==> src/rtl/trap_sequencer_pkg.sv <==
// Shared constants for the M-mode trap-entry sequencer: CSR addresses, cause codes,
// mstatus bit positions and the sequencer state encoding.
package trap_sequencer_pkg;

    localparam logic [11:0] CSR_MSTATUS = 12'h300;
    localparam logic [11:0] CSR_MEPC    = 12'h341;
    localparam logic [11:0] CSR_MCAUSE  = 12'h342;

    localparam int CAUSE_ILLEGAL = 2;
    localparam int CAUSE_ECALL   = 11;

    localparam int MSTATUS_MIE    = 3;
    localparam int MSTATUS_MPIE   = 7;
    localparam int MSTATUS_MPP_LO = 11;
    localparam int MSTATUS_MPP_HI = 12;

    typedef enum logic [2:0] {
        ST_IDLE,
        ST_W_EPC,
        ST_W_CAUSE,
        ST_W_STATUS,
        ST_REDIR
    } state_t;

endpackage

==> src/rtl/trap_cause_encoder.sv <==
// Combinational trap acceptance and cause selection for the instruction in EX.
// Priority: illegal instruction > ECALL > machine external interrupt.
module trap_cause_encoder
    import trap_sequencer_pkg::*;
#(
    parameter int XLEN     = 32,
    parameter int IRQ_CODE = 11
) (
    input  logic            valid_e,
    input  logic            ecall_e,
    input  logic            illegal_e,
    input  logic            mret_e,
    input  logic            irq,
    input  logic            mstatus_mie,
    input  logic            mie_meie,
    output logic            take,
    output logic [XLEN-1:0] cause
);

    logic exc;
    logic irq_ok;

    // An MRET in EX holds off the interrupt for one cycle so the return completes first.
    assign exc    = valid_e & (illegal_e | ecall_e);
    assign irq_ok = valid_e & irq & mstatus_mie & mie_meie & ~mret_e & ~exc;
    assign take   = exc | irq_ok;

    always_comb begin
        cause = '0;
        if (valid_e && illegal_e) begin
            cause = XLEN'(CAUSE_ILLEGAL);
        end else if (valid_e && ecall_e) begin
            cause = XLEN'(CAUSE_ECALL);
        end else if (irq_ok) begin
            cause = {1'b1, (XLEN-1)'(IRQ_CODE)};
        end
    end

endmodule

==> src/rtl/trap_sequencer.sv <==
// M-mode trap-entry controller: squashes the pipeline, writes mepc/mcause/mstatus over the
// single CSR port, then redirects the PC. Define TRAP_VECTORED_EN for vectored interrupt entry.
module trap_sequencer
    import trap_sequencer_pkg::*;
#(
    parameter int XLEN     = 32,
    parameter int IRQ_CODE = 11
) (
    input  logic            i_clk,
    input  logic            i_rst_n,
    input  logic            i_valid_e,
    input  logic [XLEN-1:0] i_pc_e,
    input  logic            i_ecall_e,
    input  logic            i_illegal_e,
    input  logic            i_mret_e,
    input  logic            i_irq,
    input  logic [XLEN-1:0] i_mstatus,
    input  logic            i_mie_meie,
    input  logic [XLEN-1:0] i_mtvec,
    input  logic            i_csr_ready,
    output logic            o_csr_we,
    output logic [11:0]     o_csr_addr,
    output logic [XLEN-1:0] o_csr_wdata,
    output logic            o_pc_stall,
    output logic            o_if_id_flush,
    output logic            o_id_ex_flush,
    output logic            o_ex_mem_flush,
    output logic            o_pc_redirect,
    output logic [XLEN-1:0] o_pc_target,
    output logic            o_busy
);

    state_t            state_q;
    state_t            state_d;
    logic              take;
    logic              accept;
    logic [XLEN-1:0]   take_cause;
    logic [XLEN-1:0]   epc_q;
    logic [XLEN-1:0]   cause_q;
    logic [XLEN-1:0]   status_q;
    logic [XLEN-1:0]   status_wr;
    logic [XLEN-1:0]   mtvec_base;
    logic [XLEN-1:0]   target_addr;

    trap_cause_encoder #(
        .XLEN     (XLEN),
        .IRQ_CODE (IRQ_CODE)
    ) u_cause_encoder (
        .valid_e     (i_valid_e),
        .ecall_e     (i_ecall_e),
        .illegal_e   (i_illegal_e),
        .mret_e      (i_mret_e),
        .irq         (i_irq),
        .mstatus_mie (i_mstatus[MSTATUS_MIE]),
        .mie_meie    (i_mie_meie),
        .take        (take),
        .cause       (take_cause)
    );

    // Gating with reset keeps the squash outputs quiet while reset is held.
    assign accept = take & i_rst_n;

    always_ff @(posedge i_clk or negedge i_rst_n) begin
        if (!i_rst_n) begin
            state_q  <= ST_IDLE;
            epc_q    <= '0;
            cause_q  <= '0;
            status_q <= '0;
        end else begin
            state_q <= state_d;
            if (state_q == ST_IDLE && accept) begin
                epc_q    <= i_pc_e;
                cause_q  <= take_cause;
                status_q <= i_mstatus;
            end
        end
    end

    always_comb begin
        status_wr                                = status_q;
        status_wr[MSTATUS_MPIE]                  = status_q[MSTATUS_MIE];
        status_wr[MSTATUS_MIE]                   = 1'b0;
        status_wr[MSTATUS_MPP_HI:MSTATUS_MPP_LO] = 2'b11;
    end

    assign mtvec_base = {i_mtvec[XLEN-1:2], 2'b00};

`ifdef TRAP_VECTORED_EN
    assign target_addr = (i_mtvec[1:0] == 2'b01 && cause_q[XLEN-1])
                       ? mtvec_base + XLEN'(4 * IRQ_CODE)
                       : mtvec_base;
`else
    logic unused_mtvec_mode;
    assign unused_mtvec_mode = ^i_mtvec[1:0];
    assign target_addr       = mtvec_base;
`endif

    always_comb begin
        state_d        = state_q;
        o_csr_we       = 1'b0;
        o_csr_addr     = '0;
        o_csr_wdata    = '0;
        o_pc_stall     = 1'b0;
        o_if_id_flush  = 1'b0;
        o_id_ex_flush  = 1'b0;
        o_ex_mem_flush = 1'b0;
        o_pc_redirect  = 1'b0;
        o_pc_target    = '0;
        o_busy         = 1'b0;
        unique case (state_q)
            ST_IDLE: begin
                if (accept) begin
                    o_pc_stall     = 1'b1;
                    o_if_id_flush  = 1'b1;
                    o_id_ex_flush  = 1'b1;
                    o_ex_mem_flush = 1'b1;
                    state_d        = ST_W_EPC;
                end
            end
            ST_W_EPC: begin
                o_busy        = 1'b1;
                o_pc_stall    = 1'b1;
                o_if_id_flush = 1'b1;
                o_csr_we      = 1'b1;
                o_csr_addr    = CSR_MEPC;
                o_csr_wdata   = epc_q;
                if (i_csr_ready) state_d = ST_W_CAUSE;
            end
            ST_W_CAUSE: begin
                o_busy        = 1'b1;
                o_pc_stall    = 1'b1;
                o_if_id_flush = 1'b1;
                o_csr_we      = 1'b1;
                o_csr_addr    = CSR_MCAUSE;
                o_csr_wdata   = cause_q;
                if (i_csr_ready) state_d = ST_W_STATUS;
            end
            ST_W_STATUS: begin
                o_busy        = 1'b1;
                o_pc_stall    = 1'b1;
                o_if_id_flush = 1'b1;
                o_csr_we      = 1'b1;
                o_csr_addr    = CSR_MSTATUS;
                o_csr_wdata   = status_wr;
                if (i_csr_ready) state_d = ST_REDIR;
            end
            ST_REDIR: begin
                o_busy        = 1'b1;
                o_pc_stall    = 1'b1;
                o_if_id_flush = 1'b1;
                o_pc_redirect = 1'b1;
                o_pc_target   = target_addr;
                state_d       = ST_IDLE;
            end
            default: state_d = ST_IDLE;
        endcase
    end

endmodule

==> config.mk <==
export PLATFORM = ihp-sg13g2
export DESIGN_NAME = trap_sequencer
export DESIGN_NICKNAME = d
export VERILOG_FILES = /design/src/rtl/trap_sequencer_pkg.sv /design/src/rtl/trap_cause_encoder.sv /design/src/rtl/trap_sequencer.sv
export SDC_FILE = /design/constraint.sdc
export NUM_CORES = 1
export LEC_CHECK = 0
export BUFFER_PORTS_ARGS = -buffer_cell sg13g2_buf_1
export CAP_MARGIN = 20
export CORE_UTILIZATION = 42
export CTS_BUF_LIST = sg13g2_buf_16
export CTS_CLUSTER_SIZE = 8
export DETAILED_ROUTE_END_ITERATION = 10
export PLACE_DENSITY = 0.73
export SLEW_MARGIN = 20
export SYNTH_ARGS = -nofsm -noshare
export SYNTH_HDL_FRONTEND = slang
export SYNTH_SLANG_ARGS = --single-unit
export TNS_END_PERCENT = 50
==> constraint.sdc <==
create_clock -name i_clk -period 1.25 [get_ports i_clk]
set_input_delay 0.1875 -clock i_clk [delete_from_list [all_inputs] [get_ports i_clk]]
set_output_delay 0.1875 -clock i_clk [all_outputs]
set_load 0.03 [all_outputs]
==> run_results.csv, run 1 <==
group,metric,value,unit
timing,tightest_slew,250,ps
hold_path,min-delay-start,"i_illegal_e",
timing,max_freq,0.823,GHz
clock_network,tritoncts,"done",
clock_network,numClockSinks,67,
timing,drv_fanout,1,
cells_and_area,area_delta_synth_final,46.5,%
synth,syn_inst,327,
floorplanning,fp.dieH,157,um
worst_setup_path,r2r_end,"status_q[30]",
timing,rsz0062_at_grt,"yes",
timing,hold_viol,0,
detailed_routing,dr_wl_metal3,7730,um
placement,hpwl,12100,um
timing,whs,163,ps
detailed_routing,drt_iter0_drc,78,
cells_and_area,drive_gt1_share,20.9,%
floorplanning,taps,0,
global_route,grt_pass1_vias,3130,
floorplanning,ioPinCount,188,
detailed_routing,firstDrtPassIters,4,
synth,synth_seq_cells,67,
global_route,overflow,0,
floorplanning,core_area,14200,um2
synth,yosysSeqAreaShare,52.8,%
timing,setup_viol,0,
timing,slew_headroom,90.0,%
hold_path,min_to,"cause_q[3]",
cells_and_area,diodes,0,
hold_path,hold_depth,2,
global_route,antenna_found_initial,0,
cells_and_area,num-nets-final,659,
synth,ys_warn_count,1,
synth,yosys-top-cells-area,"dfrbpq_1 (53%), mux2_1 (18%), and2_1 (4.5%)",
timing,drv_slew,0,
synth,synth_top_area_cell,"dfrbpq_1",
cells_and_area,multi_input_area,2600,um2
clock_network,cts-hold-fix-buffers,0,
worst_setup_path,crit_arrival,1030,ps
worst_setup_path,required,1060,ps
outcome,outcome,"finished, violations left",
pwr,vdd_drop_max,16200,uV
clock_network,htreeDepth,4,
detailed_routing,drt_wl_total,15200,um
clock_network,clkTransAtPathRegs,20,ps
clock_network,clk_latency,210,ps
detailed_routing,drt-metal2-wl,7390,um
cells_and_area,final_area,9110,um2
worst_setup_path,worstPathMaxFanout,8,
hold_path,hp-class,"primary input to register",
timing,final.setup_skew,4.32,ps
worst_setup_path,path_class,"register to output pin",
detailed_routing,wl_per_cell,26.8,um
synth,yosysMostFrequentCell,"dfrbpq_1",
detailed_routing,antenna_left,0,
pwr,power.density,1260,nW/um2
floorplanning,dieArea,24600,um2
detailed_routing,vias_per_cell,5.18,
cells_and_area,fill_cells,691,
synth,yosysTopAreaCellShare,52.8,%
worst_setup_path,critPathCaptureType,"output pin",
worst_setup_path,rr_startpoint,"state_q[1]",
clock_network,clockBufferDepth,2,
detailed_routing,wl_metal4,42,um
cells_and_area,post-route-util,64.0,%
synth,netlist_top_cells_count,"dfrbpq_1 (67), mux2_1 (63), and2_1 (31), nand2b_1 (31), buf_1 (29)",
synth,synth_cell_types,25,
detailed_routing,via_count,2926,
cells_and_area,ff_latch_area,3290,um2
placement,finalWeightedCongestion,0.577,
worst_setup_path,crit_start,"state_q[1]",
outcome,violations,"fanout limit",
worst_setup_path,start_kind,"register",
placement,io_buffer_count,173,
worst_setup_path,r2r_cells,8,
synth,syn_area_per_cell,19.0,um2
global_route,grt_pass1_wl,21600,um
global_route,grt_util_all_layers,7.99,%
timing,period_share,97.2,%
timing,period_minus_slack,1210,ps
synth,synth_ff_type,"dfrbpq_1",
floorplanning,rows,31,
detailed_routing,drc_errors,0,
clock_network,cts_buffers,17,
pwr,power.leakage,402,nW
synth,netlist_area,6220,um2
global_route,grt_max_degree,17,
job,cap_violations,0,
pwr,total_power,11.5,mW
floorplanning,dieWidth,157,um
clock_network,root_buffer,"buf_16",
placement,post_dp_cell_area,7710,um2
floorplanning,start_util,43.7,%
worst_setup_path,r2r_slack,80,ps
## critical path, stage by stage, from the launching register on
cell and delay (ps):
dfrbpq_2 200, buf_8 90, buf_8 80, buf_1 90, nand2b_1 120, a21oi_2 100
buf_4 130
## power by group
| group | switching [mW] | internal (mW) |
|---|---|---|
| logic | 2.04 | 1.98 |
| clock network | 0.772 | 1.99 |
| registers | 0.382 | 4.34 |
| total | 3.19 | 8.31 |
## kinds of logic after synthesis
group / Yosys count / share of synthesized area (%)
and+or+nand+nor: 118 / 16.2
DFF: 67 / 52.8
muxes: 63 / 18.4
buffers and inverters: 39 / 6.27
AOI/OAI and AO/OA: 36 / 5.57
xor gates and xnor gates: 3 / 0.700
other: 1 / 0.117
## state kept, by name, summed over array words and instances, names as in the netlist
register	flops
state_q	3
status_q	29
epc_q	32
cause_q	3
## metrics by stage
stage | std cells | setup TNS, ps | worst slack (ps)
6_report | 565 | 0 | 35.5
5_1_grt | 565 | -391 | -47.9
4_1_cts | 559 | 0 | 1.83
3_5_place_dp | 526 | -39.8 | -10.2
3_3_place_gp | 526 | 0 | 38.8
2_1_floorplan | 335 | 0 | 10.8
## routing by layer
metal	share of wire (%)	global-route usage (%)	up-vias
Metal4	0.28	0	0
Metal5	0	0	-
Metal2	49	17.7	1316
Metal1	-	-	1590
Metal3	51	14.5	20
## cells in the final DEF, fill, tap and decap left out, drive strengths merged
master  synthesis  routed
o21ai           2       2
a221oi          1       1
a21oi          26      26
a22oi           6       6
nor2b           2       2
or2             3       3
nor2           18      18
mux2           63      63
xor2            1       1
nor3            1       1
tielo           1       9
dfrbpq         67      67
nand2b         32      32
inv             3      16
a21o            1       1
buf            36     253
and2           31      31
nor4            1       1
xnor2           2       2
nand2          30      30
## worst max path at each step
stage | endpoint | slack, ps | cells after the start
final | o_csr_wdata[24] | 40 | 6
after global routing | o_csr_wdata[24] | -50 | 6
after CTS | o_id_ex_flush | 2 | 5
after detailed placement | status_q[14] | -10 | 8
after global placement | status_q[18] | 40 | 8
after floorplan | o_pc_stall | 10 | 7
## final cells by class
| cell class | instances | share of cell area, % |
|---|---|---|
| Timing Repair Buffer | 236 | 25.1 |
| Clock buffer | 17 | 8.46 |
| Inverter | 3 | 0.319 |
| Tie cell | 9 | 0.717 |
| Clock inverter | 13 | 0.777 |
| Multi-Input combinational cell | 220 | 28.5 |
| Sequential cell | 67 | 36.1 |
## repair_timing
item | CTS | global route
setup buffers | 3 | 6
gates resized for setup | 44 | 71
gates cloned | 0 | 0
endpoints found under the setup margin | 66 | 61
pin swaps | 2 | 6
No activity file was read; power rests on OpenSTA's default activity.
==> run 2: changes to the inputs <==
--- a/config.mk
+++ b/config.mk
@@ -11,7 +11,7 @@
 export CTS_BUF_LIST = sg13g2_buf_16
 export CTS_CLUSTER_SIZE = 8
 export DETAILED_ROUTE_END_ITERATION = 10
-export PLACE_DENSITY = 0.73
+export PLACE_DENSITY = 0.76
 export SLEW_MARGIN = 20
 export SYNTH_ARGS = -nofsm -noshare
 export SYNTH_HDL_FRONTEND = slang
==> constraint.sdc (replaced) <==
create_clock -name i_clk -period 1.1 [get_ports i_clk]
set_input_delay 0.165 -clock i_clk [delete_from_list [all_inputs] [get_ports i_clk]]
set_output_delay 0.165 -clock i_clk [all_outputs]
set_load 0.03 [all_outputs]
==> run 2 against run 1 <==
The flow finishes with violations (fanout limit, setup timing). Clock skew is 1.3 ps higher. Routed wire length is 15% higher. Critical path depth stayed put. Clock-buffer cell count stayed put. Combinational power is 56% higher. Worst setup slack worse by 120 ps. Hold slack worse by 23 ps.
==> run_results.csv, run 2 (same netlist as run 1, synthesis figures left out) <==
group,metric,value,unit
floorplanning,dieWidth,157,um
global_route,grt_pass1_vias,3329,
timing,hold_viol,0,
worst_setup_path,cp_num_buf_inv,3,
worst_setup_path,crit_start,"state_q[1]",
worst_setup_path,crit_slowest_cell,"dfrbpq_2",
global_route,antenna_found_initial,0,
pwr,total_power,14.8,mW
cells_and_area,post-route-util,74.5,%
outcome,violations,"fanout limit, setup timing",
detailed_routing,via_count,3139,
outcome,outcome,"finished, violations left",
detailed_routing,dr_wl_metal3,8340,um
timing,final.setup_skew,5.66,ps
worst_setup_path,rr_startpoint,"state_q[0]",
clock_network,htreeDepth,4,
detailed_routing,antenna_left,0,
placement,post_dp_cell_area,7900,um2
detailed_routing,vias_per_cell,5.48,
timing,max_freq,0.843,GHz
cells_and_area,drive_gt1_share,31.9,%
clock_network,cts_buffers,17,
cells_and_area,reg_top3,"epc_q: 32 flops, status_q: 29 flops",
cells_and_area,area_delta_synth_final,70.4,%
detailed_routing,drt_iter0_drc,165,
pwr,power.density,1400,nW/um2
placement,preCtsSetupSlack,-115,ps
worst_setup_path,crit_arrival,1020,ps
pwr,switching_share,27.7,%
worst_setup_path,r2r_end,"epc_q[29]",
timing,drv_fanout,1,
floorplanning,rows,31,
clock_network,cts-hold-fix-buffers,0,
cells_and_area,fill_cells,510,
timing,worst_slack,-86.1,ps
job,cap_violations,0,
worst_setup_path,cp.depth,6,
hold_path,hp-class,"primary input to register",
timing,drv_slew,0,
worst_setup_path,path_cells,"nor2_2 -> and2_2 -> buf_8 -> buf_16 -> and2_1 -> buf_8",
floorplanning,start_util,43.7,%
placement,finalWeightedCongestion,0.545,
timing,period_minus_slack,1190,ps
global_route,overflow,0,
detailed_routing,wl_per_cell,30.5,um
cells_and_area,final_area,10600,um2
placement,hpwl,12200,um
timing,tightest_slew,243,ps
clock_network,numClockSinks,67,
cells_and_area,largest_reg_flops,32,
worst_setup_path,critical_path.top_delay_family,"simple AND/OR/NAND/NOR gates",
global_route,grt_max_degree,17,
worst_setup_path,worstPathMaxFanout,8,
cells_and_area,top_register,"epc_q",
worst_setup_path,max_stage_delay,210,ps
clock_network,clk_latency,210,ps
timing,period_share,108,%
global_route,grt_pass1_wl,24500,um
detailed_routing,drt-metal2-wl,8590,um
detailed_routing,drc_errors,0,
worst_setup_path,required,940,ps
timing,setup_viol,47,
detailed_routing,drt_wl_total,17500,um
detailed_routing,firstDrtPassIters,4,
detailed_routing,wl_metal4,554,um
worst_setup_path,worstSetupEndpoint,"o_pc_target[3]",
floorplanning,fp.dieH,157,um
worst_setup_path,critPathCaptureType,"output pin",
pwr,vdd_drop_max,27900,uV
global_route,grt_util_all_layers,9.08,%
clock_network,tritoncts,"done",
timing,tns,-2200,ps
floorplanning,dieArea,24600,um2
cells_and_area,diodes,0,
placement,io_buffer_count,173,
cells_and_area,layout_commonest_cell,"buf_1",
pwr,p_sw,4.10,mW
worst_setup_path,r2r_cells,7,
timing,slew_headroom,90.3,%
clock_network,clockBufferDepth,2,
pwr,power.leakage,377,nW
clock_network,root_buffer,"buf_16",
cells_and_area,ff_latch_area,3290,um2
pwr,pwr-share-comb,42.3,%
worst_setup_path,start_kind,"register",
worst_setup_path,path_common_cell,"buf_8",
floorplanning,taps,0,
cells_and_area,final_cell_mix,"buf_1 (131), buf_8 (75), dfrbpq_1 (64)",
pwr,p_seq_share,36.4,%
floorplanning,core_area,14200,um2
pwr,internal_power,10.7,mW
timing,rsz0062_at_grt,"yes",
worst_setup_path,path_class,"register to output pin",
pwr,clkPwrFrac,21.3,%
worst_setup_path,r2r_slack,20,ps
cells_and_area,multi_input_area,2730,um2
floorplanning,ioPinCount,188,
clock_network,clkTransAtPathRegs,20,ps
cells_and_area,num-nets-final,667,
run 2: worst min path at each step:
stage,start,endpoint,depth (start not counted)
floorplan,i_illegal_e,cause_q[3],1
global placement,cause_q[1],cause_q[1],1
detailed placement,cause_q[1],cause_q[1],1
CTS,i_pc_e[27],epc_q[27],2
global route,i_pc_e[21],epc_q[21],2
finish,i_pc_e[27],epc_q[27],2
run 2: what timing repair did:
item / 4_1_cts / 5_1_grt
resized for setup: 191 / 104
pin swaps: 23 / 22
endpoints found under the setup margin: 70 / 112
setup buffers: 8 / 7
run 2: power by group through the flow:
stage	Combinational, mW	Clock (mW)	Sequential [mW]
after global routing	6.61	3.29	5.49
after global placement	3.91	0	5.34
after floorplan	2.89	0	5.20
after CTS	5.28	3.18	5.36
final	6.26	3.15	5.38
after detailed placement	4.01	0	5.35
run 2: through the flow:
| stage | hold slack [ps] | cells |
|---|---|---|
| 2_1_floorplan | 244 | 335 |
| 3_3_place_gp | 280 | 530 |
| 3_5_place_dp | 277 | 530 |
| 4_1_cts | 127 | 568 |
| 5_1_grt | 126 | 573 |
| 6_report | 141 | 573 |
run 2: area by class of cell:
class / count / share of cell area, %
tie: 9 / 0.616
timing repair buffer: 244 / 34.4
sequential: 67 / 31.0
clock buffer: 17 / 7.27
multi-input combinational: 220 / 25.8
clock inverter: 13 / 0.668
inverter: 3 / 0.274
run 2: layer usage:
layer / GRT usage, % / vias to the layer above / part of all wire, %
Metal5: 0 / - / 0
Metal4: 0.148 / 2 / 3.2
Metal3: 15.4 / 66 / 48
Metal2: 21.4 / 1467 / 49
Metal1: - / 1604 / -
run 2: worst register-to-register path, stage delays in order, from the launching register on:
cell and delay (ps):
dfrbpq_2 200, nor4_2 160, nand2_2 130, inv_8 60, buf_8 80, buf_8 80
buf_8 80, mux2_1 160
==> run 3: changes to the inputs <==
--- a/config.mk
+++ b/config.mk
@@ -12,6 +12,7 @@
 export CTS_CLUSTER_SIZE = 8
 export DETAILED_ROUTE_END_ITERATION = 10
 export PLACE_DENSITY = 0.76
+export REMOVE_ABC_BUFFERS = 1
 export SLEW_MARGIN = 20
 export SYNTH_ARGS = -nofsm -noshare
 export SYNTH_HDL_FRONTEND = slang
==> run 3 against run 2 <==
The run still ends with fanout limit, setup timing unresolved. Via count is 1.1% higher. Hold slack gained 5.7 ps. Utilization is 0.71 points higher. Critical path depth shrank 1.
==> run_results.csv, run 3 (same netlist as run 1, synthesis figures left out) <==
group,metric,value,unit
cells_and_area,num-nets-final,680,
pwr,power.leakage,362,nW
detailed_routing,vias_per_cell,5.41,
cells_and_area,final_cells,586,
worst_setup_path,start_kind,"register",
floorplanning,dieWidth,157,um
clock_network,tritoncts,"done",
job,cap_violations,0,
timing,rsz0062_at_grt,"yes",
cells_and_area,drive_gt1_share,30.7,%
worst_setup_path,r2r_slack,-60,ps
hold_path,min-delay-start,"i_mstatus[27]",
floorplanning,dieArea,24600,um2
placement,place_inst,532,
timing,hold_viol,0,
timing,period_share,109,%
detailed_routing,firstDrtPassIters,4,
timing,setup_viol,101,
cells_and_area,top_register,"epc_q",
detailed_routing,drc_errors,0,
clock_network,htreeDepth,4,
clock_network,clkTransAtPathRegs,20,ps
timing,drv_slew,0,
pwr,total_power,15.0,mW
hold_path,hp-class,"primary input to register",
floorplanning,start_util,43.7,%
global_route,grt_util_all_layers,8.64,%
floorplanning,taps,0,
timing,max_freq,0.835,GHz
global_route,busiest_layer,"Metal2",
timing,tightest_slew,231,ps
placement,finalWeightedCongestion,0.526,
worst_setup_path,worstPathMaxFanout,8,
pwr,p_seq_share,36.0,%
global_route,antenna_found_initial,0,
global_route,overflow,0,
detailed_routing,drt_wl_total,17300,um
global_route,grt_max_degree,17,
detailed_routing,via_count,3173,
pwr,clkPwrFrac,21.0,%
cells_and_area,layout_commonest_cell,"buf_1",
timing,slew_headroom,90.8,%
cells_and_area,largest_reg_flops,32,
hold_path,min_to,"status_q[27]",
global_route,use_metal3,11.9,%
clock_network,cts_buffers,17,
cells_and_area,diodes,0,
timing,drv_fanout,1,
outcome,outcome,"finished, violations left",
placement,io_buffer_count,173,
worst_setup_path,critPathCaptureType,"output pin",
floorplanning,rows,31,
detailed_routing,wl_per_cell,29.4,um
timing,worst_slack,-98.1,ps
detailed_routing,drt_iter0_drc,134,
cells_and_area,final_cell_mix,"buf_1 (143), buf_8 (80), dfrbpq_1 (64)",
worst_setup_path,r2r_end,"status_q[29]",
detailed_routing,antenna_left,0,
pwr,internal_power,10.9,mW
clock_network,clk_latency,210,ps
global_route,grt.metal4_usage,0,%
clock_network,root_buffer,"buf_16",
global_route,grt_pass1_wl,23600,um
cells_and_area,area_delta_synth_final,72.0,%
worst_setup_path,required,940,ps
worst_setup_path,r2r_cells,7,
timing,final.setup_skew,2.19,ps
hold_path,hold_depth,2,
pwr,pwr-share-comb,43.1,%
worst_setup_path,crit_start,"state_q[1]",
global_route,metal2_usage,23.9,%
pwr,switching_share,27.5,%
worst_setup_path,crit_arrival,1030,ps
cells_and_area,reg_top3,"epc_q: 32 flops, status_q: 29 flops",
floorplanning,core_area,14200,um2
worst_setup_path,path_class,"register to output pin",
global_route,grt_pass1_vias,3258,
pwr,power.density,1400,nW/um2
pwr,vdd_drop_max,29800,uV
floorplanning,ioPinCount,188,
pwr,p_sw,4.11,mW
worst_setup_path,rr_startpoint,"state_q[1]",
placement,hpwl,12200,um
clock_network,clockBufferDepth,2,
timing,period_minus_slack,1200,ps
floorplanning,fp.dieH,157,um
clock_network,numClockSinks,67,
outcome,violations,"fanout limit, setup timing",
## run 3: changes by cell type in the layout (fill, tap and decap cells not counted), moves of 2 or more
cell and delta:
buf_16 -2, nand2_2 +2, and2_2 -5, and2_1 +5, buf_4 +2, buf_2 -4, buf_8 +5, buf_1 +12
nand2_1 -2
## run 3: worst max-delay path by stage
stage | end | slack [ps] | depth (start not counted)
floorplan | o_if_id_flush | -560 | 4
global placement | status_q[26] | -50 | 4
detailed placement | status_q[26] | -70 | 4
CTS | o_csr_wdata[16] | -110 | 6
global route | o_pc_stall | -170 | 5
finish | o_pc_target[28] | -100 | 5
## run 3: power by group through the flow
stage / registers, mW / logic, mW / clock network (mW)
finish: 5.39 / 6.44 / 3.14
CTS: 5.37 / 5.53 / 3.17
global placement: 5.33 / 3.90 / 0
floorplan: 5.34 / 2.53 / 0
detailed placement: 5.36 / 4.00 / 0
global route: 5.49 / 6.79 / 3.29
## run 3: metal layers
| layer | up-vias | wire length [um] |
|---|---|---|
| Metal5 | - | 0 |
| Metal4 | 0 | 457 |
| Metal3 | 83 | 6000 |
| Metal2 | 1463 | 10800 |
| Metal1 | 1627 | - |
## run 3: worst max-delay path, cell delays in order, from the launching register on
cell,delay [ps]
dfrbpq_2,220
nor2_2,80
and2_2,200
buf_8,110
and2_1,120
buf_8,100
## run 3: timing repair
action	in CTS	in global routing
hold buffers	0	0
setup buffers	9	16
endpoints found under the hold margin	0	0
endpoints found under the setup margin	70	120
pin swaps	5	53
resized for setup	182	118
## run 3: cell type report
cell class	instances	area, um2
clock buffer	17	771
fill	555	3530
multi-input combinational	220	2730
sequential	67	3290
timing repair buffer	257	3750
tie	9	65.3
clock inverter	13	70.8
inverter	3	29.0
## run 3: per-stage QoR
step / hold slack, ps / util [%] / area (um2) / worst slack, ps / setup TNS, ps
final: 146 / 75.2 / 10700 / -98.1 / -4240
after global routing: 131 / 75.2 / 10700 / -168 / -11570
after CTS: 132 / 67.9 / 9660 / -113 / -5470
after detailed placement: 286 / 55.3 / 7860 / -74.9 / -3200
after global placement: 277 / 55.3 / 7860 / -50.1 / -1730
after floorplan: 244 / - / 5920 / -562 / -52280
